==> src/rtl/axi_ethernet_v3_01_a_axi2ipic_bridge_pkg.sv <==
// rtl/axi_ethernet_v3_01_a_axi2ipic_bridge_pkg.sv - shared types and constants for the AXI4-Lite to IPIC bridge
package axi_ethernet_v3_01_a_axi2ipic_bridge_pkg;

  // Bridge FSM encoding
  typedef enum logic [2:0] {
    ST_IDLE    = 3'd0,
    ST_WRITE   = 3'd1,
    ST_READ    = 3'd2,
    ST_WR_RESP = 3'd3,
    ST_RD_RESP = 3'd4
  } bridge_state_e;

  // AXI response codes
  localparam logic [1:0] RESP_OKAY   = 2'b00;
  localparam logic [1:0] RESP_SLVERR = 2'b10;

  localparam int DEF_TIMEOUT_CYCLES = 64;

  // Watchdog counter width: enough to hold C_TIMEOUT_CYCLES-1
  function automatic int tmo_cnt_width(input int cycles);
    return (cycles < 2) ? 1 : $clog2(cycles);
  endfunction

endpackage

==> src/rtl/axi_ethernet_v3_01_a_ipic_watchdog.sv <==
// rtl/axi_ethernet_v3_01_a_ipic_watchdog.sv - cycle counter that flags an IPIC access which was never acknowledged
module axi_ethernet_v3_01_a_ipic_watchdog
  import axi_ethernet_v3_01_a_axi2ipic_bridge_pkg::*;
#(
  parameter int C_TIMEOUT_CYCLES = DEF_TIMEOUT_CYCLES
) (
  input  logic clk_i,
  input  logic rst_n_i,
  input  logic clear_i,
  input  logic enable_i,
  output logic timeout_o
);

  localparam int            CW       = tmo_cnt_width(C_TIMEOUT_CYCLES);
  localparam logic [CW-1:0] CNT_LAST = CW'(C_TIMEOUT_CYCLES - 1);

  logic [CW-1:0] cnt_q;
  logic [CW-1:0] cnt_d;

  // Clear on access start, count while the access is outstanding, saturate at the last value
  always_comb begin
    cnt_d = cnt_q;
    if (clear_i) begin
      cnt_d = '0;
    end else if (enable_i && (cnt_q != CNT_LAST)) begin
      cnt_d = cnt_q + 1'b1;
    end
  end

  // Counter register
  always_ff @(posedge clk_i or negedge rst_n_i) begin
    if (!rst_n_i) begin
      cnt_q <= '0;
    end else begin
      cnt_q <= cnt_d;
    end
  end

  assign timeout_o = enable_i && !clear_i && (cnt_q == CNT_LAST);

endmodule

==> src/rtl/axi_ethernet_v3_01_a_axi2ipic_bridge.sv <==
// rtl/axi_ethernet_v3_01_a_axi2ipic_bridge.sv - AXI4-Lite slave to IPIC initiator bridge for the TEMAC register space
module axi_ethernet_v3_01_a_axi2ipic_bridge
  import axi_ethernet_v3_01_a_axi2ipic_bridge_pkg::*;
#(
  parameter int C_S_AXI_ADDR_WIDTH = 12,
  parameter int C_TIMEOUT_CYCLES   = DEF_TIMEOUT_CYCLES
) (
  input  logic                          s_axi_aclk,
  input  logic                          s_axi_aresetn,
  input  logic [C_S_AXI_ADDR_WIDTH-1:0] s_axi_awaddr,
  input  logic                          s_axi_awvalid,
  output logic                          s_axi_awready,
  input  logic [31:0]                   s_axi_wdata,
  input  logic [3:0]                    s_axi_wstrb,
  input  logic                          s_axi_wvalid,
  output logic                          s_axi_wready,
  output logic [1:0]                    s_axi_bresp,
  output logic                          s_axi_bvalid,
  input  logic                          s_axi_bready,
  input  logic [C_S_AXI_ADDR_WIDTH-1:0] s_axi_araddr,
  input  logic                          s_axi_arvalid,
  output logic                          s_axi_arready,
  output logic [31:0]                   s_axi_rdata,
  output logic [1:0]                    s_axi_rresp,
  output logic                          s_axi_rvalid,
  input  logic                          s_axi_rready,
  output logic [C_S_AXI_ADDR_WIDTH-1:0] bus2ip_addr,
  output logic [31:0]                   bus2ip_data,
  output logic [3:0]                    bus2ip_be,
  output logic                          bus2ip_rnw,
  output logic                          bus2ip_cs,
  output logic                          bus2ip_rdce,
  output logic                          bus2ip_wrce,
  input  logic                          ip2bus_rdack,
  input  logic                          ip2bus_wrack,
  input  logic                          ip2bus_error,
  input  logic [31:0]                   ip2bus_data
);

  localparam int AW = C_S_AXI_ADDR_WIDTH;

  bridge_state_e   state_q;
  logic            rd_prio_q;   // 1: read wins the next simultaneous request
  logic [AW-1:0]   addr_q;
  logic [31:0]     data_q;
  logic [3:0]      be_q;
  logic            rnw_q;
  logic            cs_q;
  logic            rdce_q;
  logic            wrce_q;
  logic            bvalid_q;
  logic [1:0]      bresp_q;
  logic            rvalid_q;
  logic [1:0]      rresp_q;
  logic [31:0]     rdata_q;

  logic idle;
  logic wr_req;
  logic rd_req;
  logic grant_wr;
  logic grant_rd;
  logic tmo;
  logic wr_done;
  logic rd_done;
  logic unused_addr_lsbs;

  // Only a complete AW+W pair counts as a write request; ties are broken round-robin
  assign idle     = s_axi_aresetn && (state_q == ST_IDLE);
  assign wr_req   = s_axi_awvalid && s_axi_wvalid;
  assign rd_req   = s_axi_arvalid;
  assign grant_wr = idle && wr_req && (!rd_req || !rd_prio_q);
  assign grant_rd = idle && rd_req && (!wr_req || rd_prio_q);

  assign s_axi_awready = grant_wr;
  assign s_axi_wready  = grant_wr;
  assign s_axi_arready = grant_rd;

  // Only the ack matching the access type, or an error, or the watchdog ends an access
  assign wr_done = (state_q == ST_WRITE) && (ip2bus_wrack || ip2bus_error || tmo);
  assign rd_done = (state_q == ST_READ)  && (ip2bus_rdack || ip2bus_error || tmo);

  axi_ethernet_v3_01_a_ipic_watchdog #(
    .C_TIMEOUT_CYCLES (C_TIMEOUT_CYCLES)
  ) u_watchdog (
    .clk_i     (s_axi_aclk),
    .rst_n_i   (s_axi_aresetn),
    .clear_i   (grant_wr || grant_rd),
    .enable_i  ((state_q == ST_WRITE) || (state_q == ST_READ)),
    .timeout_o (tmo)
  );

  // Bridge FSM with registered IPIC strobes and AXI responses
  always_ff @(posedge s_axi_aclk or negedge s_axi_aresetn) begin
    if (!s_axi_aresetn) begin
      state_q   <= ST_IDLE;
      rd_prio_q <= 1'b0;
      addr_q    <= '0;
      data_q    <= '0;
      be_q      <= '0;
      rnw_q     <= 1'b1;
      cs_q      <= 1'b0;
      rdce_q    <= 1'b0;
      wrce_q    <= 1'b0;
      bvalid_q  <= 1'b0;
      bresp_q   <= RESP_OKAY;
      rvalid_q  <= 1'b0;
      rresp_q   <= RESP_OKAY;
      rdata_q   <= '0;
    end else begin
      case (state_q)
        ST_IDLE: begin
          if (grant_wr) begin
            state_q   <= ST_WRITE;
            rd_prio_q <= 1'b1;
            addr_q    <= {s_axi_awaddr[AW-1:2], 2'b00};
            data_q    <= s_axi_wdata;
            be_q      <= s_axi_wstrb;
            rnw_q     <= 1'b0;
            cs_q      <= 1'b1;
            wrce_q    <= 1'b1;
          end else if (grant_rd) begin
            state_q   <= ST_READ;
            rd_prio_q <= 1'b0;
            addr_q    <= {s_axi_araddr[AW-1:2], 2'b00};
            be_q      <= 4'hF;
            rnw_q     <= 1'b1;
            cs_q      <= 1'b1;
            rdce_q    <= 1'b1;
          end
        end
        ST_WRITE: begin
          if (wr_done) begin
            state_q  <= ST_WR_RESP;
            cs_q     <= 1'b0;
            wrce_q   <= 1'b0;
            rnw_q    <= 1'b1;
            bvalid_q <= 1'b1;
            // A forced termination is an error unless the ack landed in the same cycle
            bresp_q  <= (ip2bus_error || (tmo && !ip2bus_wrack)) ? RESP_SLVERR : RESP_OKAY;
          end
        end
        ST_READ: begin
          if (rd_done) begin
            state_q  <= ST_RD_RESP;
            cs_q     <= 1'b0;
            rdce_q   <= 1'b0;
            rvalid_q <= 1'b1;
            rresp_q  <= (ip2bus_error || (tmo && !ip2bus_rdack)) ? RESP_SLVERR : RESP_OKAY;
            rdata_q  <= ip2bus_rdack ? ip2bus_data : 32'h0;
          end
        end
        ST_WR_RESP: begin
          if (s_axi_bready) begin
            state_q  <= ST_IDLE;
            bvalid_q <= 1'b0;
          end
        end
        ST_RD_RESP: begin
          if (s_axi_rready) begin
            state_q  <= ST_IDLE;
            rvalid_q <= 1'b0;
          end
        end
        default: begin
          state_q <= ST_IDLE;
        end
      endcase
    end
  end

  assign s_axi_bvalid = bvalid_q;
  assign s_axi_bresp  = bresp_q;
  assign s_axi_rvalid = rvalid_q;
  assign s_axi_rresp  = rresp_q;
  assign s_axi_rdata  = rdata_q;
  assign bus2ip_addr  = addr_q;
  assign bus2ip_data  = data_q;
  assign bus2ip_be    = be_q;
  assign bus2ip_rnw   = rnw_q;
  assign bus2ip_cs    = cs_q;
  assign bus2ip_rdce  = rdce_q;
  assign bus2ip_wrce  = wrce_q;

  // Byte-lane bits of the AXI addresses are dropped; accesses are word aligned
  assign unused_addr_lsbs = &{1'b0, s_axi_awaddr[1:0], s_axi_araddr[1:0]};

endmodule

==> config.mk <==
export PLATFORM = ihp-sg13g2
export DESIGN_NAME = axi_ethernet_v3_01_a_axi2ipic_bridge
export DESIGN_NICKNAME = d
export VERILOG_FILES = /design/src/rtl/axi_ethernet_v3_01_a_axi2ipic_bridge_pkg.sv /design/src/rtl/axi_ethernet_v3_01_a_ipic_watchdog.sv /design/src/rtl/axi_ethernet_v3_01_a_axi2ipic_bridge.sv
export SDC_FILE = /design/constraint.sdc
export NUM_CORES = 1
export LEC_CHECK = 0
export ABC_AREA = 1
export BUFFER_PORTS_ARGS = -buffer_cell sg13g2_buf_4
export CORE_UTILIZATION = 53
export DETAILED_ROUTE_END_ITERATION = 8
export PLACE_DENSITY = 0.88
export SLEW_MARGIN = 20
export SYNTH_ARGS = -nofsm -noshare
export SYNTH_HDL_FRONTEND = slang
export SYNTH_HIERARCHICAL = 1
export SYNTH_SLANG_ARGS = --single-unit
==> constraint.sdc <==
create_clock -name s_axi_aclk -period 4.9 [get_ports s_axi_aclk]
set_input_delay 0.245 -clock s_axi_aclk [delete_from_list [all_inputs] [get_ports s_axi_aclk]]
set_output_delay 0.245 -clock s_axi_aclk [all_outputs]
set_load 0.03 [all_outputs]
=== Word-level counts from Yosys, hierarchy flattened ===
Index checks and enable logic that the tools add are counted.

* Register bits: 100
* Bits in latches: 0
* Bits in writable memories: 0
* Memory bits (read-only): 0
* Output and inout port bits: 93
* Memories kept: 0

* Add/sub/neg operators: 1
* $mul: 0
* Div/mod/pow operators: 0
* $lt $le $gt $ge: 0
* Eq/ne operators: 14
* Shift operators: 0
* Multiplexer cells: 35
* Bitwise operators: 0
* Reduce and logical (&&, ||, !) cells: 48

{| class="wikitable"
|+ Operators by type and width
! kind !! count
|-
| 32-bit two-way mux || 1
|-
| 12-bit two-way mux || 2
|-
| 3-bit two-way mux || 6
|-
| 3-bit one-hot mux with 5 select lines || 1
|-
| 2-bit inequality test, second input constant || 7
|-
| 1-bit logical AND || 13
|-
| 1-bit two-way mux || 13
|-
| 6-bit two-way mux || 2
|-
| 3-bit AND reduction || 4
|-
| 2-bit nonzero test || 6
|-
| 1-bit logical OR || 10
|-
| 1-bit one-hot mux with 2 select lines || 5
|-
| 4-bit two-way mux || 2
|-
| 2-bit AND reduction || 4
|-
| 4-bit AND reduction || 2
|-
| 6-bit by 1-bit adder with 6-bit output, second input constant || 1
|-
| 3-bit by 2-bit == test with 1-bit output, second input constant || 2
|-
| 6-bit == test, second input constant || 1
|-
| 1-bit zero test || 6
|-
| 6-bit inequality test, second input constant || 1
|-
| 5-bit AND reduction || 1
|-
| 2-bit two-way mux || 2
|-
| 3-bit by 1-bit == test with 1-bit output, second input constant || 1
|-
| 3-bit == test, second input constant || 1
|-
| other kinds (4) || 4
|}

=== Longest topological paths before layout ===
Gate-level depths: netlist of the first run.

* Word-level depth: 12
* Gate-level depth with buffers: 19

=== By module ===
The synthesis of the first run kept the hierarchy.

{| class="wikitable"
|+ By module, submodules not included
! module !! times used !! cells each !! area an instance (um2) !! seq. area each (um2)
|-
| axi_ethernet_v3_01_a_axi2ipic_bridge || 1 || 398 || 7119.5 || 4409.0
|-
| axi_ethernet_v3_01_a_ipic_watchdog || 1 || 49 || 633.2 || 293.9
|}

=== Worst setup path after synthesis of the first run ===
No wires, ideal clock.

* Path kind: input to register
* Start point: in s_axi_wvalid
* End point: reg rdata_q[10], in the netlist s_axi_rdata[10]
* Library setup time: 122 ps
* Data arrival time: 1730 ps
* Data required time: 4778 ps
* Setup slack: 3048 ps
* Stages: 15
* Buffers on the path: 2
* Path through: nand2_1 nor2_1 nor2_1 nand2_1 inv_1 nor2_2 inv_2 buf_4 nor2_1 nand3_1 nor2_1 nor3_1 nor2_2 buf_2 o21ai_1

* Longest elaborated chain between the ends: 11
* Elaborated cells between the ends (all ways): 13

{| class="wikitable"
|+ RTL lines
! item !! RTL line !! text
|-
| start: declaration || axi_ethernet_v3_01_a_axi2ipic_bridge.sv:15 || <nowiki>input logic s_axi_wvalid,</nowiki>
|-
| 1-bit logical AND || axi_ethernet_v3_01_a_axi2ipic_bridge.sv:69 || <nowiki>assign wr_req = s_axi_awvalid && s_axi_wvalid;</nowiki>
|-
| 1-bit zero test || axi_ethernet_v3_01_a_axi2ipic_bridge.sv:72 || <nowiki>assign grant_rd = idle && rd_req && (!wr_req || rd_prio_q);</nowiki>
|-
| 1-bit logical OR || axi_ethernet_v3_01_a_axi2ipic_bridge.sv:72 ||
|-
| 1-bit logical AND || axi_ethernet_v3_01_a_axi2ipic_bridge.sv:72 ||
|-
| via s_axi_arready || axi_ethernet_v3_01_a_axi2ipic_bridge.sv:22 || <nowiki>output logic s_axi_arready,</nowiki>
|-
| 1-bit logical OR || axi_ethernet_v3_01_a_axi2ipic_bridge.sv:87 || <nowiki>.clear_i (grant_wr || grant_rd),</nowiki>
|-
| 1-bit zero test || axi_ethernet_v3_01_a_ipic_watchdog.sv:39 || <nowiki>assign timeout_o = enable_i && !clear_i && (cnt_q == CNT_LAST);</nowiki>
|-
| 1-bit logical AND (2 in series) || axi_ethernet_v3_01_a_ipic_watchdog.sv:39 ||
|-
| via tmo || axi_ethernet_v3_01_a_axi2ipic_bridge.sv:62 || <nowiki>logic tmo;</nowiki>
|-
| 1-bit logical OR || axi_ethernet_v3_01_a_axi2ipic_bridge.sv:80 || <nowiki>assign rd_done = (state_q == ST_READ) && (ip2bus_rdack || ip2bus_error || tmo);</nowiki>
|-
| 1-bit logical AND || axi_ethernet_v3_01_a_axi2ipic_bridge.sv:80 ||
|-
| 2-bit AND reduction (no line) || -- ||
|-
| end signal: assignment || axi_ethernet_v3_01_a_axi2ipic_bridge.sv:149 || <nowiki>rdata_q <= ip2bus_rdack ? ip2bus_data : 32'h0;</nowiki>
|-
| end: declaration || axi_ethernet_v3_01_a_axi2ipic_bridge.sv:55 || <nowiki>logic [31:0] rdata_q;</nowiki>
|}

The timed path passes the listed nets, and every way through them passes these cells.
A chain may end at the register's enable or synchronous reset.

=== Worst setup path after layout of the first run ===
* Start point: reg state_q[0]
* End point: reg rdata_q[3], in the netlist s_axi_rdata[3]

* Longest elaborated chain between the ends: 11
* Elaborated cells between the ends (all ways): 16

{| class="wikitable"
|+ RTL lines
! item !! RTL line !! text
|-
| start: declaration || axi_ethernet_v3_01_a_axi2ipic_bridge.sv:42 || <nowiki>bridge_state_e state_q;</nowiki>
|-
| start signal: assignment || axi_ethernet_v3_01_a_axi2ipic_bridge.sv:95 || <nowiki>state_q <= ST_IDLE;</nowiki>
|-
| start signal: assignment || axi_ethernet_v3_01_a_axi2ipic_bridge.sv:113 || <nowiki>state_q <= ST_WRITE;</nowiki>
|-
| start signal: assignment || axi_ethernet_v3_01_a_axi2ipic_bridge.sv:122 || <nowiki>state_q <= ST_READ;</nowiki>
|-
| 3-bit zero test || axi_ethernet_v3_01_a_axi2ipic_bridge.sv:68 || <nowiki>assign idle = s_axi_aresetn && (state_q == ST_IDLE);</nowiki>
|-
| 1-bit logical AND || axi_ethernet_v3_01_a_axi2ipic_bridge.sv:68 ||
|-
| 1-bit logical AND (on tied branches) (2 in series) || axi_ethernet_v3_01_a_axi2ipic_bridge.sv:71, axi_ethernet_v3_01_a_axi2ipic_bridge.sv:72 ||
|-
| 1-bit logical OR || axi_ethernet_v3_01_a_axi2ipic_bridge.sv:87 ||
|-
| 1-bit zero test || axi_ethernet_v3_01_a_ipic_watchdog.sv:39 ||
|-
| 1-bit logical AND (*) (2 in series) || axi_ethernet_v3_01_a_ipic_watchdog.sv:39 ||
|-
| via tmo || axi_ethernet_v3_01_a_axi2ipic_bridge.sv:62 ||
|-
| 1-bit logical OR (*) || axi_ethernet_v3_01_a_axi2ipic_bridge.sv:80 ||
|-
| 1-bit logical AND (*) || axi_ethernet_v3_01_a_axi2ipic_bridge.sv:80 ||
|-
| 2-bit AND reduction (no line) (*) || -- ||
|}

The timed path passes the listed nets; every way through them passes the cells marked *.

==> metrics.md, run 1 <==
| Metric | Value |
|---|---|
| Status | `finished with violations` |
| Failing checks | `max-fanout violations` |
| Clk_skew | `2.47 ps` |
| Lkg Pwr | `~300 nW` |
| Min-delay worst type | `input port to flop` |
| RSZ-0062 raised after global routing | `no` |
| Ports | `195` |
| Syn. warnings | `4` |
| Die width | `around 160 µm` |
| Vias in the first global route | `~3,800` |
| Worst path arrival time | `just under 3000 ps` |
| Synth-to-Final Area Change | `41.4%` |
| Power per cell area | `299 mW/mm²` |
| Routability Congestion | `roughly 0.57` |
| Initial cell density of the core | `approximately 55%` |
| Flop2flop setup slack | `2180 ps` |
| R2R Path Start | `state_q[0]$_DFFE_PN0P_` |
| CTS tree | `done` |
| Final Critical Period | `around 2700 ps` |
| Tapcells | `0` |
| CTS Root Buffer Type | `buf_4` |
| Pins Over Slew Limit | `0` |
| Start point of the critical path | `state_q[0]$_DFFE_PN0P_` |
| Inserted Clock Buffers | `17` |
| Wire length on Metal3 | `~6900 µm` |
| Die height | `~160 µm` |
| Final Core Density | `77.7%` |
| Commonest cells post-synth | `96 x dfrbpq_1, 82 x nand2_1, 76 x inv_1` |
| CTS H-tree depth | `4` |
| Simple-gate share of the synthesized area | `between 10% and 20%` |
| Seq/Total Area, Yosys | `about three fifths` |
| Setup_tns | `0 ps` |
| Die footprint | `about 0.024 mm²` |
| Post-synthesis sequential element count | `96` |
| Setup bufs post-CTS | `0` |
| Clock Pin Slew Worst Setup and Hold Paths | `40 ps` |
| Tcrit/Tclk final | `between 50 and 60%` |
| Core area | `~0.014 mm²` |
| Max_cap viols | `0` |
| Compound-Gate Fraction of Synth Area | `7.30%` |
| Max_slew headroom | `88.0%` |
| Pin count of the biggest net entering global routing | `17` |
| Startpoint types | `flop` |
| Worst vdd ir | `~5.3 mV` |
| Mapped Cells | `roughly 450` |
| ANT cells | `0` |
| Post-cts resize count | `0` |
| Worst EP required | `about 5000 ps` |
| Finish-stage setup viols | `0` |
| Worst R2R End | `s_axi_rdata[3]$_DFFE_PN0P_` |
| Hpwl dp | `about 15,000 µm` |
| Cell variety after synth | `23` |
| CTS Hold Buffers Added | `0` |
| GRT Util Overall | `a little over a tenth` |
| Nets@finish | `around 770` |
| XOR/XNOR Fraction of Synth Area | `0%` |
| Wire length per cell | `28.3 µm` |
| Initial antenna violation count | `0` |
| Latest clock arrival within the worst-skew pair | `330 ps` |
| Top FF cell, synth | `dfrbpq_1` |
| Post-route ant nets | `0` |
| Fillers | `around 550` |
| Worst r2r path cells | `17` |
| WL Metal2 | `~11,000 µm` |
| CTS max path bufs | `2` |
| Tightest Pin Transition | `300 ps` |
| Cell taking the most area after synthesis | `dfrbpq_1` |
| Pins over their fanout limit | `1` |
| WL final | `around 19,000 µm` |
| Mapped Avg Cell Area | `about 17 µm²` |
| 1st-iter DRT viols | `roughly 250` |
| Critical path peak fanout | `8` |
| Main combinational cell family by area after synthesis | `simple AND/OR/NAND/NOR gates` |
| Top cells by area, synth | `dfrbpq_1 61%, nand2_1 7.7%, mux2_1 7.5%` |
| Element type at the critical path end | `flop` |
| Top-count cell post-synth | `dfrbpq_1` |
| Post-route setup slack | `2180 ps` |
| Share of cells above drive strength 1 | `31.6%` |
| Max Clock Freq | `about 370 MHz` |
| Gr ovfl total | `0` |
| Pre-CTS setup slack | `between 2000 and 2500 ps` |
| PortBufs | `~190` |
| Clock Sinks | `96` |
| Cell Rows | `31` |
| First-pass GRT wire length | `about 28,000 µm` |
| Multiplexer share of the synthesized area | `under 10%` |
| Drt first pass iters | `4` |
| WL Metal4 | `788 µm` |
| # DRC | `0` |
| Routed vias/inst | `between 5 and 6` |
| Final Hold Vio Count | `0` |
| DR vias | `around 3,800` |
| Critical path class | `flop to flop` |
| Share of the synthesized area in the top cell type | `about three fifths` |
| CP Capture Point | `s_axi_rdata[3]$_DFFE_PN0P_` |
| Cell Area, Synth | `approximately 0.0078 mm²` |
==> registers in the layout, summed over array words and instances, names as in the netlist <==
name	flops
bus2ip_data	32
s_axi_rdata	32
bus2ip_addr	10
u_watchdog/cnt_q	6
bus2ip_be	4
state_q	3
bus2ip_cs	1
bus2ip_rdce	1
bus2ip_rnw	1
bus2ip_wrce	1
rd_prio_q	1
s_axi_bresp	1
s_axi_bvalid	1
s_axi_rresp	1
s_axi_rvalid	1
==> routing by layer <==
| metal | share of wire, % | vias to the layer above | global-route usage [%] |
|---|---|---|---|
| Metal1 | - | 1937 | - |
| Metal3 | 36 | 127 | 13.3 |
| Metal5 | 0 | - | 0 |
| Metal2 | 59 | 1744 | 30.9 |
| Metal4 | 4.2 | 0 | 0.0940 |
==> power breakdown <==
group	switching, mW	total [mW]	internal (mW)
sequential	0.137	1.68	1.54
clock	0.182	0.428	0.246
combinational	0.663	1.18	0.516
==> placed cells by master (no fill, tap or decap), types with 6 or more instances in the layout <==
master    netlist  layout
buf_4           1     187
dfrbpq_1       96      96
nand2_1        82      82
inv_1          76      76
o21ai_1        45      45
buf_1          12      41
nand3_1        40      40
mux2_1         32      32
nor2_1         16      16
buf_8           0      16
a21oi_1         6       6
a22oi_1         6       6
==> worst min-delay path by stage <==
stage,start,end,slack [ps],cells after the start
global placement,s_axi_bresp[1]$_DFFE_PN0P_,s_axi_bresp[1]$_DFFE_PN0P_,280,2
finish,s_axi_bready,s_axi_bvalid$_DFFE_PN0P_,70,2
detailed placement,bus2ip_cs$_DFFE_PN0P_,bus2ip_cs$_DFFE_PN0P_,280,2
global route,s_axi_bready,s_axi_bvalid$_DFFE_PN0P_,40,2
CTS,s_axi_bready,s_axi_bvalid$_DFFE_PN0P_,60,2
floorplan,u_watchdog/cnt_q[3]$_DFFE_PN0P_,u_watchdog/cnt_q[3]$_DFFE_PN0P_,270,2
==> critical path, stage by stage (launching register included) <==
cell      delay [ps]
dfrbpq_1         250
nor2_2            70
nand3_1           60
inv_1             40
nand2_1           60
inv_1             80
nor2_2           130
inv_2             60
nor2_1           100
nand3_1          270
nor2_1           260
nor3_1           120
nor2_2           160
buf_1            200
buf_1            200
buf_1            220
buf_1            220
o21ai_1           90
==> cell families after synthesis <==
kind of cell	after synthesis
mux	32
simple gates	156
buf+inv	102
flops	96
other cells	1
compound gates	60
==> through the flow <==
stage	hold WS (ps)	area (µm²)	power (mW)	cells
floorplan	271	7770	2.29	450
global placement	281	10600	2.81	653
detailed placement	285	10600	2.86	653
CTS	57.7	11000	3.30	670
global route	43.1	11000	3.43	670
finish	69.7	11000	3.28	670
==> cell type report <==
class,instances,area (µm²),area share (%)
sequential,96,4700,42.9
multi-input combinational,248,2410,22.0
inverter,78,428,3.91
timing repair buffer,227,3000,27.3
tie,4,29.0,0.265
clock buffer,17,392,3.57
Power figures use the tool's default switching activity.
==> inputs of run 2 (changes only) <==
Settings changed: ABC_AREA 1 to 0, CORE_UTILIZATION 53 to 44, PLACE_DENSITY 0.88 to 0.78.
Clock period 4.9 ns to 2.2 ns, I/O delays scaled along.
==> metrics.md, run 2 <==
| Metric | Value |
|---|---|
| Status | `finished with violations (unchanged)` |
| Failing checks | `max-fanout violations (unchanged)` |
| Die height | `164 µm (was 156 µm)` |
| Max_slew headroom | `83.8% (was 88.0%)` |
| RSZ-0062 raised after global routing | `no (unchanged)` |
| Mapped Avg Cell Area | `21.1 µm² (was 17.3 µm²)` |
| ANT cells | `0 (unchanged)` |
| Top FF cell, synth | `dfrbpq_1 (unchanged)` |
| First-pass GRT wire length | `27,900 µm (was 28,400 µm)` |
| Core area | `0.0161 mm² (was 0.0141 mm²)` |
| DR vias | `3,656 (was 3,808)` |
| Top-count cell post-synth | `dfrbpq_1 (unchanged)` |
| Area taken by multi-input logic gates | `0.00220 mm² (was 0.00241 mm²)` |
| Min-delay worst type | `input port to flop (unchanged)` |
| Lkg Pwr | `403 nW (was 300 nW)` |
| Tapcells | `0 (unchanged)` |
| Worst path arrival time | `2320 ps (was 2930 ps)` |
| Pre-CTS setup slack | `197 ps (was 2120 ps)` |
| Latest clock arrival within the worst-skew pair | `340 ps (was 330 ps)` |
| Tightest Pin Transition | `405 ps (was 300 ps)` |
| PortBufs | `186 (unchanged)` |
| Die footprint | `0.0270 mm² (was 0.0243 mm²)` |
| Share of cells above drive strength 1 | `31.8% (was 31.6%)` |
| Pin count of the biggest net entering global routing | `17 (unchanged)` |
| Vias in the first global route | `3,775 (was 3,823)` |
| Final Core Density | `73.1% (was 77.7%)` |
| Max Clock Freq | `477 MHz (was 368 MHz)` |
| Commonest cells post-synth | `96 x dfrbpq_1, 52 x mux2_1, 50 x inv_1 (was 96 x dfrbpq_1, 82 x nand2_1, 76 x inv_1)` |
| CTS Hold Buffers Added | `70 (was 0)` |
| Inst Count DP | `556 (was 653)` |
| Seq/Total Area, Yosys | `63.8% (was 60.7%)` |
| CTS Root Buffer Type | `buf_4 (unchanged)` |
| CTS tree | `done (unchanged)` |
| Mapped Cells | `349 (was 447)` |
| Logic gate share of total power | `35.9% (about the same)` |
| Hpwl dp | `14,000 µm (was 15,400 µm)` |
| CTS max path bufs | `2 (unchanged)` |
| Syn. warnings | `4 (unchanged)` |
| Wire length on Metal3 | `7540 µm (was 6910 µm)` |
| Cell variety after synth | `26 (was 23)` |
| Post-cts resize count | `0 (unchanged)` |
| Worst EP required | `2420 ps (was 5110 ps)` |
| Top cells by area, synth | `dfrbpq_1 64%, mux2_1 13%, a22oi_1 5.9% (was dfrbpq_1 61%, nand2_1 7.7%, mux2_1 7.5%)` |
| Routed vias/inst | `5.67 (was 5.68)` |
| Clock Sinks | `96 (unchanged)` |
| Max_cap viols | `0 (unchanged)` |
| Clock network fraction of design power | `13.0% (about the same)` |
| Fillers | `633 (was 548)` |
| Psw | `2.07 mW (was 0.982 mW)` |
| Pins Over Slew Limit | `0 (unchanged)` |
| Inserted Clock Buffers | `17 (unchanged)` |
| Post-synthesis sequential element count | `96 (unchanged)` |
| WL Metal2 | `10,900 µm (was 11,300 µm)` |
| Finish-stage setup viols | `0 (unchanged)` |
| Post-route ant nets | `0 (unchanged)` |
| Setup_tns | `0 ps (unchanged)` |
| Ports | `195 (unchanged)` |
| Cell Rows | `33 (was 31)` |
| Critical path class | `flop to flop (unchanged)` |
| Final std cells w/o fill | `645 (was 670)` |
| Tot Pwr | `7.29 mW (was 3.28 mW)` |
| Flop pwr share | `51.1% (was 51.0%)` |
| Initial antenna violation count | `0 (unchanged)` |
| Register Area | `0.00470 mm² (unchanged)` |
| Nets@finish | `749 (was 774)` |
| Start point of the critical path | `state_q[1]$_DFFE_PN0P_ (was state_q[0]$_DFFE_PN0P_)` |
| Wire length per cell | `29.4 µm (was 28.3 µm)` |
| Most common cell after layout, fill and taps aside | `buf_4 (unchanged)` |
| GRT Util Overall | `9.38% (was 10.6%)` |
| 1st-iter DRT viols | `195 (was 246)` |
| Clock Pin Slew Worst Setup and Hold Paths | `30 ps (was 40 ps)` |
| Cell Area, Synth | `0.00737 mm² (was 0.00775 mm²)` |
| Switching share of total power | `28.4% (was 29.9%)` |
| Most frequent cells in the layout | `188 x buf_4, 96 x dfrbpq_1, 72 x dlygate4sd3_1, 52 x mux2_1, 50 x inv_1 (was 187 x buf_4, 96 x dfrbpq_1, 82 x nand2_1, 76 x inv_1, 45 x o21ai_1)` |
| Final Hold Vio Count | `0 (unchanged)` |
| Power per cell area | `619 mW/mm² (was 299 mW/mm²)` |
| R2R Path Start | `state_q[1]$_DFFE_PN0P_ (was state_q[0]$_DFFE_PN0P_)` |
| Gr ovfl total | `0 (unchanged)` |
| Internal Power | `5.22 mW (was 2.30 mW)` |
| Routability Congestion | `0.577 (was 0.574)` |
| CTS H-tree depth | `4 (unchanged)` |
| Tcrit/Tclk final | `95.4% (was 55.5%)` |
| Synth-to-Final Area Change | `59.7% (was 41.4%)` |
| Element type at the critical path end | `flop (unchanged)` |
| Dpl cell area | `0.0102 mm² (was 0.0106 mm²)` |
| Startpoint types | `flop (unchanged)` |
| Hold Startpoint | `s_axi_rready (was s_axi_bready)` |
| WHS | `28.6 ps (was 69.7 ps)` |
| Final Critical Period | `2100 ps (was 2720 ps)` |
| Clk_skew | `11.5 ps (was 2.47 ps)` |
| Critical path peak fanout | `8 (unchanged)` |
| WL Metal4 | `513 µm (was 788 µm)` |
| Cell taking the most area after synthesis | `dfrbpq_1 (unchanged)` |
| Initial cell density of the core | `45.8% (was 54.9%)` |
| Post-route setup slack | `101 ps (was 2180 ps)` |
| WL final | `19,000 µm (about the same)` |
| Drt first pass iters | `4 (unchanged)` |
| Pins over their fanout limit | `1 (unchanged)` |
| Share of the synthesized area in the top cell type | `63.8% (was 60.7%)` |
| Die width | `164 µm (was 156 µm)` |
| Worst vdd ir | `7.90 mV (was 5.35 mV)` |
| # DRC | `0 (unchanged)` |
| Setup bufs post-CTS | `0 (unchanged)` |
| Design area | `0.0118 mm² (was 0.0110 mm²)` |
-- run 2: changes by cell type after synthesis, moves of 4 or more --
| cell | change |
|---|---|
| mux2_1 | +20 |
| nand3_1 | -37 |
| a22oi_1 | +34 |
| a21oi_1 | +9 |
| o21ai_1 | -34 |
| nand2_1 | -73 |
| nor2b_1 | +6 |
| inv_1 | -26 |
| buf_2 | -4 |
| nor2_1 | -7 |
| or2_1 | +6 |
-- run 2: worst paths after layout --
path / slack (ps) / cells after the start / end
hold reg to reg: 290 / 2 / bus2ip_be[3]$_DFFE_PN0P_
max in group asynchronous: 960 / 6 / bus2ip_addr[3]$_DFFE_PN0P_
hold / removal: 30 / 4 / state_q[2]$_DFFE_PN0P_
setup / recovery: 100 / 9 / s_axi_rdata[9]$_DFFE_PN0P_
setup reg to reg: 100 / 9 / s_axi_rdata[9]$_DFFE_PN0P_
min in group asynchronous: 360 / 2 / s_axi_rdata[17]$_DFFE_PN0P_
-- run 2: metal layers --
metal   part of all wire, %  global-route usage (%)
Metal2                   57                    25.6
Metal3                   40                    13.1
Metal4                  2.7                   0.220
Metal5                    0                       0
-- run 2: cells by family after synthesis --
logic type      count (synthesis)  synth area share [%]
flops                          96                  63.8
buf+inv                        72                  6.23
compound gates                 70                  9.78
simple gates                   57                  7.09
mux                            52                  12.8
xor+xnor                        1                 0.197
other cells                     1                0.0985
-- run 2: area by class of cell --
type / count / share of cell area [%]
Clock buffer: 17 / 3.33
Inverter: 50 / 2.31
Multi-Input combinational cell: 180 / 18.7
Sequential cell: 96 / 40.0
Tie cell: 4 / 0.247
Timing Repair Buffer: 298 / 35.5
-- run 2: power groups by stage --
stage	combinational (mW)	sequential [mW]	clock (mW)
after global routing	2.78	3.79	1.03
after CTS	2.62	3.72	0.975
after global placement	2.48	3.71	0
after detailed placement	2.53	3.74	0
after floorplan	0.738	4.28	0
final	2.62	3.72	0.948
-- run 2: critical path, cell delays in order (launching register included) --
cell and delay (ps):
dfrbpq_1 250, xnor2_1 120, nor2_1 180, nand4_1 290, nor4_1 250, or3_1 180
nand3_1 310, buf_1 230, a22oi_1 130, inv_1 50
==> inputs of run 3 (changes only) <==
Settings changed: RECOVER_POWER set to 100.
==> metrics.md, run 3 (synthesis gave the netlist of run 2 again) <==
| Metric | Value |
|---|---|
| Finish-stage setup viols | `0 (unchanged)` |
| Post-route ant nets | `0 (unchanged)` |
| Switching share of total power | `29.7% (was 28.4%)` |
| Initial cell density of the core | `45.8% (unchanged)` |
| Drt first pass iters | `4 (unchanged)` |
| Die footprint | `0.0270 mm² (unchanged)` |
| Tightest Pin Transition | `402 ps (was 405 ps)` |
| Core area | `0.0161 mm² (unchanged)` |
| Wire length per cell | `29.4 µm (about the same)` |
| # DRC | `0 (unchanged)` |
| Clock Pin Slew Worst Setup and Hold Paths | `30 ps (about the same)` |
| Cell Rows | `33 (unchanged)` |
| R2R Path Start | `state_q[1]$_DFFE_PN0P_ (unchanged)` |
| CTS Hold Buffers Added | `70 (unchanged)` |
| Flop2flop setup slack | `100 ps (about the same)` |
| Worst EP required | `2410 ps (was 2420 ps)` |
| Hpwl dp | `14,000 µm (unchanged)` |
| Startpoint types | `flop (unchanged)` |
| First-pass GRT wire length | `27,900 µm (unchanged)` |
| Worst r2r path cells | `9 (unchanged)` |
| Final Hold Vio Count | `0 (unchanged)` |
| Tapcells | `0 (unchanged)` |
| PortBufs | `186 (unchanged)` |
| Hold-critical path endpoint | `state_q[2]$_DFFE_PN0P_ (unchanged)` |
| Pins Over Slew Limit | `0 (unchanged)` |
| Psw | `2.02 mW (was 2.07 mW)` |
| Hold depth | `4 (unchanged)` |
| Clock Sinks | `96 (unchanged)` |
| Gr ovfl total | `0 (unchanged)` |
| Failing checks | `max-fanout violations (unchanged)` |
| Flop pwr share | `54.1% (was 51.1%)` |
| CTS max path bufs | `2 (unchanged)` |
| Ports | `195 (unchanged)` |
| 1st-iter DRT viols | `172 (was 195)` |
| Pin count of the biggest net entering global routing | `17 (unchanged)` |
| CTS H-tree depth | `4 (unchanged)` |
| Power per cell area | `613 mW/mm² (was 619 mW/mm²)` |
| Final Critical Period | `2100 ps (about the same)` |
| Post-cts resize count | `0 (unchanged)` |
| Die width | `164 µm (unchanged)` |
| Routed vias/inst | `5.66 (was 5.67)` |
| Max Clock Freq | `476 MHz (was 477 MHz)` |
| Latest clock arrival within the worst-skew pair | `330 ps (was 340 ps)` |
| Element type at the critical path end | `flop (unchanged)` |
| Critical path peak fanout | `8 (unchanged)` |
| DR vias | `3,651 (was 3,656)` |
| Most common cell after layout, fill and taps aside | `buf_1 (was buf_4)` |
| Setup_tns | `0 ps (unchanged)` |
| Lkg Pwr | `418 nW (was 403 nW)` |
| Initial antenna violation count | `0 (unchanged)` |
| Logic gate share of total power | `32.0% (was 35.9%)` |
| Worst path arrival time | `2310 ps (was 2320 ps)` |
| Clk_skew | `3.64 ps (was 11.5 ps)` |
| Final Core Density | `68.9% (was 73.1%)` |
| Internal Power | `4.78 mW (was 5.22 mW)` |
| Share of cells above drive strength 1 | `17.5% (was 31.8%)` |
| GRT Util Overall | `9.38% (unchanged)` |
| Routability Congestion | `0.577 (unchanged)` |
| Pins over their fanout limit | `1 (unchanged)` |
| Inserted Clock Buffers | `17 (unchanged)` |
| Min-delay worst type | `input port to flop (unchanged)` |
| Most frequent cells in the layout | `130 x buf_1, 97 x buf_4, 96 x dfrbpq_1, 72 x dlygate4sd3_1, 52 x mux2_1 (was 188 x buf_4, 96 x dfrbpq_1, 72 x dlygate4sd3_1, 52 x mux2_1, 50 x inv_1)` |
| Clock network fraction of design power | `13.9% (was 13.0%)` |
| Worst vdd ir | `10.4 mV (was 7.90 mV)` |
| Worst R2R End | `s_axi_rdata[5]$_DFFE_PN0P_ (was s_axi_rdata[9]$_DFFE_PN0P_)` |
| Max_cap viols | `0 (unchanged)` |
| WL final | `18,900 µm (was 19,000 µm)` |
| CTS Root Buffer Type | `buf_4 (unchanged)` |
| RSZ-0062 raised after global routing | `no (unchanged)` |
| Hold Startpoint | `s_axi_rready (unchanged)` |
| Synth-to-Final Area Change | `50.6% (was 59.7%)` |
| Critical path class | `flop to flop (unchanged)` |
| Die height | `164 µm (unchanged)` |
| Setup bufs post-CTS | `0 (unchanged)` |
| Vias in the first global route | `3,775 (unchanged)` |
| Fillers | `718 (was 633)` |
| Status | `finished with violations (unchanged)` |
| Nets@finish | `749 (unchanged)` |
| Max_slew headroom | `84.0% (was 83.8%)` |
| CTS tree | `done (unchanged)` |
| Tcrit/Tclk final | `95.5% (was 95.4%)` |
| ANT cells | `0 (unchanged)` |
==> run 3: worst max path at each step <==
stage	start	slack (ps)	cells after the start	endpoint
floorplan	state_q[0]$_DFFE_PN0P_	280	11	s_axi_rdata[10]$_DFFE_PN0P_
global placement	state_q[1]$_DFFE_PN0P_	250	9	s_axi_rdata[17]$_DFFE_PN0P_
detailed placement	state_q[1]$_DFFE_PN0P_	200	9	s_axi_rdata[14]$_DFFE_PN0P_
CTS	state_q[1]$_DFFE_PN0P_	190	9	s_axi_rdata[14]$_DFFE_PN0P_
global route	state_q[1]$_DFFE_PN0P_	10	9	s_axi_rdata[20]$_DFFE_PN0P_
finish	state_q[1]$_DFFE_PN0P_	100	9	s_axi_rdata[5]$_DFFE_PN0P_
==> run 3: per-layer routing <==
layer / global-route usage [%] / routed length [µm]
Metal2: 25.6 / 10500
Metal3: 13.1 / 7580
Metal4: 0.220 / 869
Metal5: 0 / 0
==> run 3: power by group through the flow <==
stage | Combinational (mW) | Sequential (mW) | Clock, mW
after floorplan | 0.738 | 4.28 | 0
after global placement | 2.48 | 3.71 | 0
after detailed placement | 2.53 | 3.74 | 0
after CTS | 2.62 | 3.72 | 0.975
after global routing | 2.34 | 3.74 | 1.03
final | 2.17 | 3.68 | 0.947
==> run 3: layout make-up <==
| type | count | area, µm² | area share, % |
|---|---|---|---|
| Sequential cell | 96 | 4700 | 42.4 |
| Timing Repair Buffer | 298 | 3510 | 31.6 |
| Multi-Input combinational cell | 180 | 2200 | 19.8 |
| Clock buffer | 17 | 392 | 3.53 |
| Inverter | 50 | 272 | 2.45 |
| Tie cell | 4 | 29.0 | 0.261 |
==> run 3: per-stage QoR <==
stage          cell area [µm²]  total power [mW]  setup slack (ps)  hold slack, ps  instances
5_1_grt                  11100              7.11              10.9            28.5        645
6_report                 11100              6.80               100            29.3        645
2_1_floorplan             7390              5.02               275             207        352
4_1_cts                  11700              7.31               185            7.12        643
3_3_place_gp             10200              6.20               254             277        556
3_5_place_dp             10200              6.27               197             282        556
==> run 3: worst max-delay path, cell delays in order, from the launching register on <==
cell and delay [ps]:
dfrbpq_1 240, xnor2_1 120, nor2_1 180, nand4_1 290, nor4_1 260, or3_1 180, nand3_1 300, buf_1 230
a22oi_1 120, inv_1 60
